## src/rtl/cp0_intr_ctrl.sv

```systemverilog
// cp0_intr_ctrl: coprocessor-0 style exception and interrupt controller.
// It sits upstream of the IF stage. It decides when fetch is redirected to the
// exception base or back to EPC, and it flushes IF/ID when that happens.
//
// Ports:
//   clk, clrn          clock; synchronous active-high reset (1 = reset)
//   intr               external interrupt request, level
//   stall              ID load-use stall, so the ID instruction repeats
//   if_pc              PC of the instruction in IF; saved to EPC on a take
//   id_is_branch       ID holds a branch/jump, which defers events
//   id_syscall/unimpl  synchronous exception sources decoded in ID
//   id_eret, id_mtc0   eret and mtc0 decoded in ID
//   cp0_rd, cp0_wdata  cp0 register index and mtc0 write data
//   cp0_rdata          mfc0 read data, combinational, pre-edge value
//   selpc              to IF: 0 npc, 1 epc, 2 exception base
//   epc                EPC register to IF
//   cancel             flush IF/ID
//   inta               interrupt acknowledge
//   in_exc             FSM is in the exception state
module cp0_intr_ctrl #(
   parameter logic [31:0] STATUS_INIT = 32'h0000_000F,
   parameter logic [4:0]  REG_STATUS  = 5'd12,
   parameter logic [4:0]  REG_CAUSE   = 5'd13,
   parameter logic [4:0]  REG_EPC     = 5'd14
) (
   input  logic        clk,
   input  logic        clrn,
   input  logic        intr,
   input  logic        stall,
   input  logic [31:0] if_pc,
   input  logic        id_is_branch,
   input  logic        id_syscall,
   input  logic        id_unimpl,
   input  logic        id_eret,
   input  logic        id_mtc0,
   input  logic [4:0]  cp0_rd,
   input  logic [31:0] cp0_wdata,
   output logic [31:0] cp0_rdata,
   output logic [1:0]  selpc,
   output logic [31:0] epc,
   output logic        cancel,
   output logic        inta,
   output logic        in_exc
);

   typedef enum logic [0:0] {StNorm, StExc} state_e;

   state_e      state_q, state_d;
   // Only the implemented bits are stored; everything else reads as zero.
   logic [3:0]  status_q, status_d;
   logic [1:0]  code_q, code_d;
   logic [31:0] epc_q, epc_d;
   logic        pend_q, pend_d;

   logic ok, sync_take, int_take, take, eret_take, sys_hit, unimpl_hit;

   assign ok         = ~stall & ~id_is_branch & (state_q == StNorm);
   assign sys_hit    = id_syscall & status_q[2];
   assign unimpl_hit = id_unimpl & status_q[3];
   assign sync_take  = ok & status_q[0] & (sys_hit | unimpl_hit);
   assign int_take   = ok & status_q[0] & status_q[1] & (pend_q | intr) & ~sync_take;
   assign take       = sync_take | int_take;
   assign eret_take  = id_eret & ~stall & (state_q == StExc);

   always_comb begin
      state_d  = state_q;
      status_d = status_q;
      code_d   = code_q;
      epc_d    = epc_q;
      // A take clears pend even if intr is still high in that same cycle.
      pend_d   = int_take ? 1'b0 : (pend_q | intr);

      if (id_mtc0 && !stall) begin
         if (cp0_rd == REG_STATUS) begin
            status_d = cp0_wdata[3:0];
         end else if (cp0_rd == REG_CAUSE) begin
            code_d = cp0_wdata[3:2];
         end else if (cp0_rd == REG_EPC) begin
            epc_d = cp0_wdata;
         end
      end

      // A take overrides any mtc0 to the same registers in this cycle.
      if (take) begin
         epc_d       = if_pc;
         status_d[0] = 1'b0;
         state_d     = StExc;
         if (sync_take) begin
            code_d = sys_hit ? 2'b01 : 2'b10;
         end else begin
            code_d = 2'b00;
         end
      end else if (eret_take) begin
         status_d[0] = 1'b1;
         state_d     = StNorm;
      end
   end

   always_ff @(posedge clk) begin
      if (clrn) begin
         state_q  <= StNorm;
         status_q <= STATUS_INIT[3:0];
         code_q   <= 2'b00;
         epc_q    <= 32'h0;
         pend_q   <= 1'b0;
      end else begin
         state_q  <= state_d;
         status_q <= status_d;
         code_q   <= code_d;
         epc_q    <= epc_d;
         pend_q   <= pend_d;
      end
   end

   always_comb begin
      cp0_rdata = 32'h0;
      if (cp0_rd == REG_STATUS) begin
         cp0_rdata = {28'h0, status_q};
      end else if (cp0_rd == REG_CAUSE) begin
         cp0_rdata = {28'h0, code_q, 2'b00};
      end else if (cp0_rd == REG_EPC) begin
         cp0_rdata = epc_q;
      end
   end

   always_comb begin
      selpc = 2'd0;
      if (!clrn) begin
         if (take) begin
            selpc = 2'd2;
         end else if (eret_take) begin
            selpc = 2'd1;
         end
      end
   end

   assign cancel = ~clrn & (take | eret_take);
   assign inta   = ~clrn & int_take;
   assign in_exc = ~clrn & (state_q == StExc);
   assign epc    = clrn ? 32'h0 : epc_q;

endmodule
```

## config.mk

```make
export PLATFORM = ihp-sg13g2
export DESIGN_NAME = cp0_intr_ctrl
export DESIGN_NICKNAME = d
export VERILOG_FILES = /design/src/rtl/cp0_intr_ctrl.sv
export SDC_FILE = /design/constraint.sdc
export NUM_CORES = 1
export LEC_CHECK = 0
export BUFFER_PORTS_ARGS = -buffer_cell sg13g2_buf_2
export CORE_UTILIZATION = 25
export DETAILED_ROUTE_END_ITERATION = 7
export GPL_TIMING_DRIVEN = 0
export PLACE_DENSITY = 0.52
export SKIP_CTS_REPAIR_TIMING = 1
export SLEW_MARGIN = 20
export SYNTH_ARGS = -nofsm -noshare
export SYNTH_HDL_FRONTEND = slang
export SYNTH_SLANG_ARGS = --single-unit
```

## constraint.sdc

```tcl
create_clock -name clk -period 1.55 [get_ports clk]
set_input_delay 0.31 -clock clk [delete_from_list [all_inputs] [get_ports clk]]
set_output_delay 0.31 -clock clk [all_outputs]
set_load 0.02 [all_outputs]
```

==> flow_summary_export.csv, run 1 <==
group,metric,value,unit
placed_design,portBuffers,146,
placed_design,place.gp.congestion,0.548,
yosys,yosysWarnings,1,
timing,setup-tns-final,0,ns
worst_hold_path,hold_path_class,"input pin to flip-flop",
yosys,synth_mux_area_share,0.768,%
grt,antenna_found_initial,0,
clock_network,cts_tree,"built",
final_layout,final_layout_size_suffix_gt1_share,34.6,%
final_layout,stdcell_count,563,
final_layout,insertedDiodeCount,0,
final_layout,fillers,1257,
critical_path,cp_num_buf_inv,9,
worst_hold_path,hp-start,"cp0_wdata[9]",
clock_network,clkLatencyLatePin,0.24,ns
placed_design,dpl.cell_count,537,
floorplan,fp.dieW,173,um
critical_path,cp_max_fo,8,
timing,period_minus_slack,1.52,ns
yosys,synthFlopType,"dfrbpq_1",
critical_path,startpoint,"cp0_rd[4]",
timing,drv_fanout,0,
clock_network,cts_max_level,3,
route,drc,0,
clock_network,cts.clk_slew.worst_paths,0.05,ns
critical_path,cp-end-kind,"output pin",
timing,holdWs,0.246,ns
timing,timing.fmax,0.658,GHz
timing,rsz0062_at_grt,"true",
route,vias,3041,
grt,grt_max_degree,9,
critical_path,crit_slowest_cell,"buf_2",
route,routed_wl,16.8,mm
clock_network,clockBufferDepth,2,
floorplan,dieArea,29800,um^2
grt,overflow,0,
grt,grt_pass1_vias,3187,
critical_path,rr_startpoint,"state_q",
floorplan,core,18600,um^2
yosys,synth_area_leaders,"dfrbpq_1 (41%), a221oi_1 (11%), a22oi_1 (8.5%)",
yosys,synth_comb_area_leader,"simple AND/OR/NAND/NOR gates",
critical_path,crit_top_cell,"buf_2",
route,drt_iter0_markers,167,
power,p_per_area,337,nW/um^2
timing,hold_viol_final,0,
yosys,synth_top_cell_by_area,"dfrbpq_1",
yosys,synth.top_cell.area_share,41.5,%
critical_path,crit_type,"input pin to output pin",
clock_network,cts.sinks,40,
final_layout,final_util,38.3,%
power,ir_drop,7810,uV
floorplan,num_rows,36,
critical_path,startpoint_type,"input pin",
floorplan,io_pins,147,
yosys,ys_ff_latch,40,
route,dr.pass1.iters,4,
critical_path,arrival,1.21,ns
final_layout,nNetsFinal,643,
route,vias_per_cell,5.40,
yosys,synth_area,4730,um^2
route,wire_per_inst,29.8,um
floorplan,die_y,173,um
grt,gr-usage-all-layers,7.48,%
critical_path,crit_family,"buffers and inverters",
yosys,yosys.cell_types.count,32,
yosys,ys_seq_area_share,41.5,%
job,max-cap-violations,0,
yosys,synth-compound-area-share,20.2,%
grt,grt_pass1_wl,23.9,mm
timing,skew,0.00644,ns
clock_network,numCtsBuffers,9,
floorplan,tap_cells,0,
timing,tightest_slew,0.372,ns
power,p_leak,752,nW
route,ant_nets,0,
final_layout,syn_to_final_growth,50.6,%
timing,slew_headroom,85.2,%
floorplan,start_util,25.4,%
timing,post-route-period-util,98.1,%
critical_path,cp_cell_sequence,"buf_16 -> nand3b_1 -> buf_2 -> buf_8 -> nor2_2 -> buf_1 -> buf_2 -> buf_8 -> buf_16 -> a22oi_1 -> inv_1 -> buf_2",
critical_path,critical_path.max_stage_delay,0.10,ns
timing,setup_viol,0,
yosys,syn_inst,325,
run_status,status,"finished, final reports clean",
yosys,synth_common_cells,"dfrbpq_1 (40), nand2_1 (40), a22oi_1 (37), inv_1 (37), a221oi_1 (35)",
clock_network,cts-root-buf,"buf_4",
placed_design,hpwlAfterDp,13.8,mm
critical_path,worstPathRequired,1.24,ns
yosys,synth_xor_area_share,0,%
yosys,yosys.area_share.simple,26.3,%
timing,slew_viol_final,0,
yosys,avgSynthCellArea,14.5,um^2
cells by family (layout without fill, tap and decap cells):
logic type | count (synthesis) | in the layout
and+or+nand+nor | 139 | 139
AOI/OAI and AO/OA | 77 | 77
buffers and inverters | 66 | 265
DFF | 40 | 40
muxes | 2 | 2
other | 1 | 40
layout make-up:
| type | count | area (um^2) | share of cell area, % |
|---|---|---|---|
| clock buffer | 9 | 131 | 1.83 |
| buffer | 27 | 357 | 5.02 |
| tie | 40 | 290 | 4.08 |
| inverter | 38 | 212 | 2.98 |
| timing repair buffer | 191 | 1920 | 27.0 |
| sequential | 40 | 1960 | 27.5 |
| multi-input combinational | 218 | 2250 | 31.6 |
flip-flops by register name, indices dropped and copies added, names as in the netlist:
| signal | flops |
|---|---|
| state_q | 1 |
| pend_q | 1 |
| code_q | 2 |
| status_q | 4 |
| epc_q | 32 |
worst reg2reg max path: stages, from the launching register on:
cell      delay [ns]
dfrbpq_1        0.22
nor4_2          0.15
buf_2           0.14
buf_2           0.15
buf_8           0.10
buf_1           0.20
a22oi_1         0.14
a221oi_1        0.14
cells in the final DEF (no fill, tap or decap):
master         Yosys  final
nand4_1            1      1
buf_2              7    152
nor3_1             2      1
nand2b_1           2      2
a22oi_1           37     37
buf_8              5     19
or2_1              1      1
nor3_2             1      2
nor2b_1           34     34
a221oi_1          35     35
nand2_1           40     40
nand3_1            4      4
nor4_1             1      1
or4_1              4      4
dfrbpq_1          40     40
dlygate4sd2_1      1      1
nor2_2             1      2
nand2_2            2      2
o21ai_1            3      3
a21oi_1            2      2
mux2_1             2      2
and2_1            31     31
nor2_1             9      8
nand3b_1           3      3
and4_2             1      1
buf_4              1     13
buf_16             0      2
buf_1             14     40
tiehi              1     40
inv_4              1      1
or3_1              1      1
nor4_2             1      1
inv_1             37     37
stage by stage:
step	cell area, um^2	total power [mW]	setup WS, ns
2_1_floorplan	5010	1.74	0.141
3_3_place_gp	6340	1.90	-0.297
3_5_place_dp	6530	1.93	-0.379
4_1_cts	6660	2.40	-0.407
5_1_grt	7120	2.51	-0.0740
6_report	7120	2.40	0.0297
layer usage:
layer,track usage [%],wire length (um),vias to the layer above
Metal2,18.1,8930,1379
Metal1,-,-,1606
Metal3,12.2,7630,54
Metal4,0.261,215,2
Metal5,0,5,-
report_power, final:
part / switching, mW / internal [mW]
logic: 0.210 / 0.206
clock network: 0.260 / 0.213
registers: 0.0365 / 1.48
total: 0.506 / 1.90
worst paths after layout:
check / endpoint / slack (ns) / cells after the start
max: cp0_rdata[2] / 0.03 / 12
max reg2reg: epc_q[2] / 0.16 / 7
min: epc_q[9] / 0.25 / 3
min reg2reg: epc_q[2] / 0.33 / 2
Note: power is estimated with default switching activity, not from simulation.
==> run 2: changes to the inputs <==
--- a/config.mk
+++ b/config.mk
@@ -6,10 +6,12 @@
 export NUM_CORES = 1
 export LEC_CHECK = 0
 export BUFFER_PORTS_ARGS = -buffer_cell sg13g2_buf_2
+export CELL_PAD_IN_SITES_DETAIL_PLACEMENT = 1
+export CELL_PAD_IN_SITES_GLOBAL_PLACEMENT = 2
 export CORE_UTILIZATION = 25
 export DETAILED_ROUTE_END_ITERATION = 7
 export GPL_TIMING_DRIVEN = 0
-export PLACE_DENSITY = 0.52
+export PLACE_DENSITY = 0.79
 export SKIP_CTS_REPAIR_TIMING = 1
 export SLEW_MARGIN = 20
 export SYNTH_ARGS = -nofsm -noshare
==> flow_summary_export.csv, run 2 (synthesis gave the netlist of run 1 again) <==
group,metric,value,unit
run_status,status,"finished, final reports clean",
floorplan,num_rows,36,
route,routed_wl,16.3,mm
timing,hold_viol_final,0,
critical_path,crit_top_cell,"buf_2",
timing,slew_viol_final,0,
route,dr.max_layer_used,"Metal4",
grt,overflow,0,
critical_path,reg2reg_to,"epc_q[22]",
worst_hold_path,hold_depth,3,
placed_design,portBuffers,146,
timing,post-route-period-util,98.3,%
final_layout,reg_top3,"epc_q: 32 flops, status_q: 4 flops, code_q: 2 flops",
grt,antenna_found_initial,0,
grt,gr-usage-all-layers,7.36,%
timing,rsz0062_at_grt,"true",
floorplan,fp.dieW,173,um
critical_path,crit_type,"input pin to output pin",
critical_path,crit_slowest_cell,"buf_2",
route,metal3_length,7.41,mm
clock_network,cts-root-buf,"buf_4",
route,wl_metal2,8.88,mm
clock_network,cts.clk_slew.worst_paths,0.05,ns
critical_path,arrival,1.21,ns
floorplan,dieArea,29800,um^2
route,ant_nets,0,
critical_path,cp_num_buf_inv,6,
timing,timing.fmax,0.656,GHz
route,wl_metal4,21,um
clock_network,numCtsBuffers,9,
job,max-cap-violations,0,
critical_path,critical_path.max_stage_delay,0.14,ns
timing,skew,0.00675,ns
clock_network,cts_max_level,3,
clock_network,clockBufferDepth,2,
power,p_per_area,350,nW/um^2
floorplan,core,18600,um^2
clock_network,cts_tree,"built",
final_layout,largest_register,"epc_q",
worst_hold_path,hp-start,"if_pc[12]",
critical_path,worstPathRequired,1.24,ns
final_layout,largest_reg_flops,32,
floorplan,die_y,173,um
route,dr.pass1.iters,4,
power,total_power,2.38,mW
timing,slew_headroom,84.9,%
floorplan,start_util,25.4,%
clock_network,clkLatencyLatePin,0.23,ns
power,ir_drop,5500,uV
route,vias,2934,
placed_design,hpwlAfterDp,13.5,mm
critical_path,cp-end-kind,"output pin",
critical_path,crit_family,"buffers and inverters",
placed_design,dpl.cell_count,537,
timing,period_minus_slack,1.52,ns
route,drc,0,
route,drt_iter0_markers,130,
placed_design,place.gp.congestion,0.537,
worst_hold_path,hold_path_end,"epc_q[12]",
power,p_leak,718,nW
timing,tightest_slew,0.377,ns
final_layout,final_common_cell,"buf_2",
grt,grt_pass1_vias,3368,
critical_path,rr_startpoint,"state_q",
final_layout,syn_to_final_growth,44.0,%
critical_path,cp_cell_sequence,"buf_2 -> nand3b_1 -> buf_2 -> buf_8 -> nor2_2 -> buf_2 -> buf_4 -> and2_1 -> buf_2",
route,wire_per_inst,29.5,um
timing,drv_fanout,0,
timing,setup_ws,0.0261,ns
final_layout,nNetsFinal,633,
final_layout,stdcell_count,553,
placed_design,placed_area,6530,um^2
route,vias_per_cell,5.31,
timing,holdWs,0.251,ns
final_layout,stdcell_area,6810,um^2
placed_design,dp_slack,-0.306,ns
timing,setup_viol,0,
clock_network,cts.sinks,40,
critical_path,r2r_slack,0.11,ns
floorplan,io_pins,147,
floorplan,tap_cells,0,
worst_hold_path,hold_path_class,"input pin to flip-flop",
grt,grt_pass1_wl,24.1,mm
critical_path,startpoint_type,"input pin",
critical_path,cp_max_fo,8,
grt,grt_max_degree,9,
final_layout,insertedDiodeCount,0,
critical_path,rr_worst_depth,7,
final_layout,final_cell_mix,"buf_2 (158), nand2_1 (40), dfrbpq_1 (40), tiehi (40)",
final_layout,final_layout_size_suffix_gt1_share,34.0,%
run 2: final cells by class:
class	count	area (um^2)
fillers	1426	11800
multi-input cells	218	2240
flip-flops and latches	40	1960
repair buffers	180	1640
plain buffers	28	332
tie cells	40	290
inverters	38	214
clock buffers	9	131
run 2: how the worst max path moves through the flow:
stage,startpoint,end,slack [ns],depth (start not counted)
after floorplan,stall,inta,0.14,4
after global placement,stall,inta,-0.14,6
after detailed placement,cp0_rd[4],cp0_rdata[28],-0.31,9
after CTS,cp0_rd[4],cp0_rdata[28],-0.31,9
after global routing,cp0_rd[4],cp0_rdata[25],-0.03,9
final,cp0_rd[4],cp0_rdata[26],0.03,9
run 2: worst min-delay path, delay by kind of cell:
family / cells / cell delay [ns]
buffers and inverters: 2 / 0.09
AOI/OAI and AO/OA: 1 / 0.06
run 2: power breakdown:
part / internal [mW] / total, mW / switching (mW)
Sequential: 1.48 / 1.51 / 0.0361
Combinational: 0.195 / 0.400 / 0.205
Clock: 0.213 / 0.472 / 0.258
run 2: metrics by stage:
step	TNS, ns	util, %
2_1_floorplan	0	-
3_3_place_gp	-1.08	34.0
3_5_place_dp	-10.19	35.1
4_1_cts	-7.53	35.8
5_1_grt	-0.251	36.6
6_report	0	36.6
run 2: metal layers:
metal   vias up  track usage, %
Metal1     1590               -
Metal2     1331            17.6
Metal3       13            12.4
Metal4        0               0
Metal5        -               0
==> run 3: changes to the inputs <==
--- a/config.mk
+++ b/config.mk
@@ -7,11 +7,11 @@
 export LEC_CHECK = 0
 export BUFFER_PORTS_ARGS = -buffer_cell sg13g2_buf_2
 export CELL_PAD_IN_SITES_DETAIL_PLACEMENT = 1
-export CELL_PAD_IN_SITES_GLOBAL_PLACEMENT = 2
+export CELL_PAD_IN_SITES_GLOBAL_PLACEMENT = 1
 export CORE_UTILIZATION = 25
 export DETAILED_ROUTE_END_ITERATION = 7
 export GPL_TIMING_DRIVEN = 0
-export PLACE_DENSITY = 0.79
+export PLACE_DENSITY = 0.65
 export SKIP_CTS_REPAIR_TIMING = 1
 export SLEW_MARGIN = 20
 export SYNTH_ARGS = -nofsm -noshare
==> flow_summary_export.csv, run 3 (synthesis gave the netlist of run 1 again) <==
group,metric,value,unit
clock_network,cts.sinks,40,
worst_hold_path,hold_depth,3,
timing,period_minus_slack,1.55,ns
placed_design,dp_slack,-0.467,ns
clock_network,cts_max_level,3,
floorplan,die_y,173,um
placed_design,hpwlAfterDp,14.1,mm
timing,hold_viol_final,0,
final_layout,final_cell_mix,"buf_2 (151), buf_1 (50), nand2_1 (40), tiehi (40), dfrbpq_1 (38)",
power,ir_drop,4510,uV
floorplan,start_util,25.4,%
final_layout,largest_register,"epc_q",
route,wl_metal4,314,um
critical_path,reg2reg_to,"epc_q[8]",
critical_path,cp_max_fo,8,
worst_hold_path,hold_path_class,"input pin to flip-flop",
floorplan,num_rows,36,
final_layout,final_common_cell,"buf_2",
power,p_leak,707,nW
timing,skew,0.00818,ns
critical_path,worstPathRequired,1.24,ns
floorplan,tap_cells,0,
critical_path,r2r_slack,0.20,ns
critical_path,arrival,1.24,ns
placed_design,portBuffers,146,
critical_path,rr_startpoint,"status_q[2]",
final_layout,syn_to_final_growth,51.0,%
run_status,status,"finished, final reports clean",
final_layout,insertedDiodeCount,0,
route,dr.pass1.iters,4,
critical_path,crit_top_cell,"buf_8",
grt,antenna_found_initial,0,
timing,drv_fanout,0,
grt,grt_max_degree,9,
power,p_per_area,338,nW/um^2
floorplan,io_pins,147,
timing,rsz0062_at_grt,"true",
clock_network,numCtsBuffers,9,
worst_hold_path,hold_path_end,"epc_q[12]",
route,vias_per_cell,5.43,
grt,grt_pass1_vias,3354,
placed_design,placed_area,6530,um^2
clock_network,clkLatencyLatePin,0.23,ns
route,vias,3085,
critical_path,cp_cell_sequence,"buf_16 -> nand3b_1 -> buf_2 -> buf_8 -> nor2_2 -> buf_8 -> buf_16 -> a22oi_1 -> inv_1 -> buf_8",
placed_design,place.gp.congestion,0.550,
critical_path,rr_worst_depth,7,
critical_path,crit_slowest_cell,"nor2_2",
clock_network,clockBufferDepth,2,
job,max-cap-violations,0,
timing,timing.fmax,0.647,GHz
timing,slew_headroom,84.2,%
clock_network,cts-root-buf,"buf_4",
worst_hold_path,hp-start,"if_pc[12]",
timing,slew_viol_final,0,
floorplan,dieArea,29800,um^2
timing,tightest_slew,0.396,ns
critical_path,startpoint_type,"input pin",
power,total_power,2.41,mW
timing,setup_viol,0,
route,wire_per_inst,30.1,um
clock_network,cts.clk_slew.worst_paths,0.04,ns
grt,gr-usage-all-layers,7.51,%
final_layout,final_util,38.4,%
final_layout,nNetsFinal,648,
floorplan,fp.dieW,173,um
critical_path,cp_num_buf_inv,7,
final_layout,final_layout_size_suffix_gt1_share,34.0,%
critical_path,critical_path.max_stage_delay,0.13,ns
critical_path,cp-end-kind,"output pin",
grt,grt_pass1_wl,24.5,mm
route,wl_metal2,9.15,mm
route,metal3_length,7.66,mm
final_layout,reg_top3,"epc_q: 32 flops, status_q: 4 flops, code_q: 2 flops",
grt,overflow,0,
route,ant_nets,0,
critical_path,crit_family,"buffers and inverters",
route,drc,0,
route,routed_wl,17.1,mm
route,drt_iter0_markers,151,
clock_network,cts_tree,"built",
final_layout,largest_reg_flops,32,
final_layout,fillers,1399,
final_layout,stdcell_area,7140,um^2
timing,post-route-period-util,99.7,%
floorplan,core,18600,um^2
timing,setup_ws,0.00483,ns
critical_path,crit_type,"input pin to output pin",
## run 3: cell types whose count changed in the layout (fill, tap and decap cells not counted), moves of 3 or more
cell,before,now
buf_1,37,50
buf_2,158,151
buf_8,9,17
buf_16,0,3
## run 3: worst max-delay path by stage
stage / slack, ns / endpoint / start / cells past startpoint
2_1_floorplan: 0.14 / inta / stall / 4
3_3_place_gp: -0.22 / inta / stall / 6
3_5_place_dp: -0.47 / inta / stall / 7
4_1_cts: -0.59 / inta / status_q[0] / 7
5_1_grt: -0.06 / cp0_rdata[2] / cp0_rd[4] / 10
6_report: 0.005 / cp0_rdata[2] / cp0_rd[4] / 10
## run 3: power breakdown
group / switching, mW / internal, mW
Combinational: 0.212 / 0.217
Clock: 0.257 / 0.213
Sequential: 0.0365 / 1.48
Total: 0.506 / 1.91
## run 3: area by class of cell
class                   count  area, um^2  share of cell area (%)
inverters                  38         212                    2.97
plain buffers              28         347                    4.85
flip-flops and latches     40        1960                    27.5
tie cells                  40         290                    4.07
clock buffers               9         131                    1.83
multi-input cells         218        2240                    31.4
repair buffers            195        1950                    27.3
## run 3: per-stage QoR
stage / TNS (ns) / hold slack, ns / instances
final: 0 / 0.254 / 568
after floorplan: 0 / 0.289 / 364
after CTS: -12.75 / 0.243 / 546
after detailed placement: -15.91 / 0.331 / 537
after global routing: -0.342 / 0.225 / 568
after global placement: -3.43 / 0.313 / 510
## run 3: worst min-delay path, cell delays in order
cell      delay [ns]
buf_2           0.06
inv_1           0.03
a221oi_1        0.06
## run 3: layer usage
metal	vias to the layer above	GRT usage, %	part of all wire (%)
Metal2	1421	18.6	53
Metal1	1618	-	-
Metal3	46	12.0	45
Metal4	0	0.107	1.8
Metal5	-	0	0
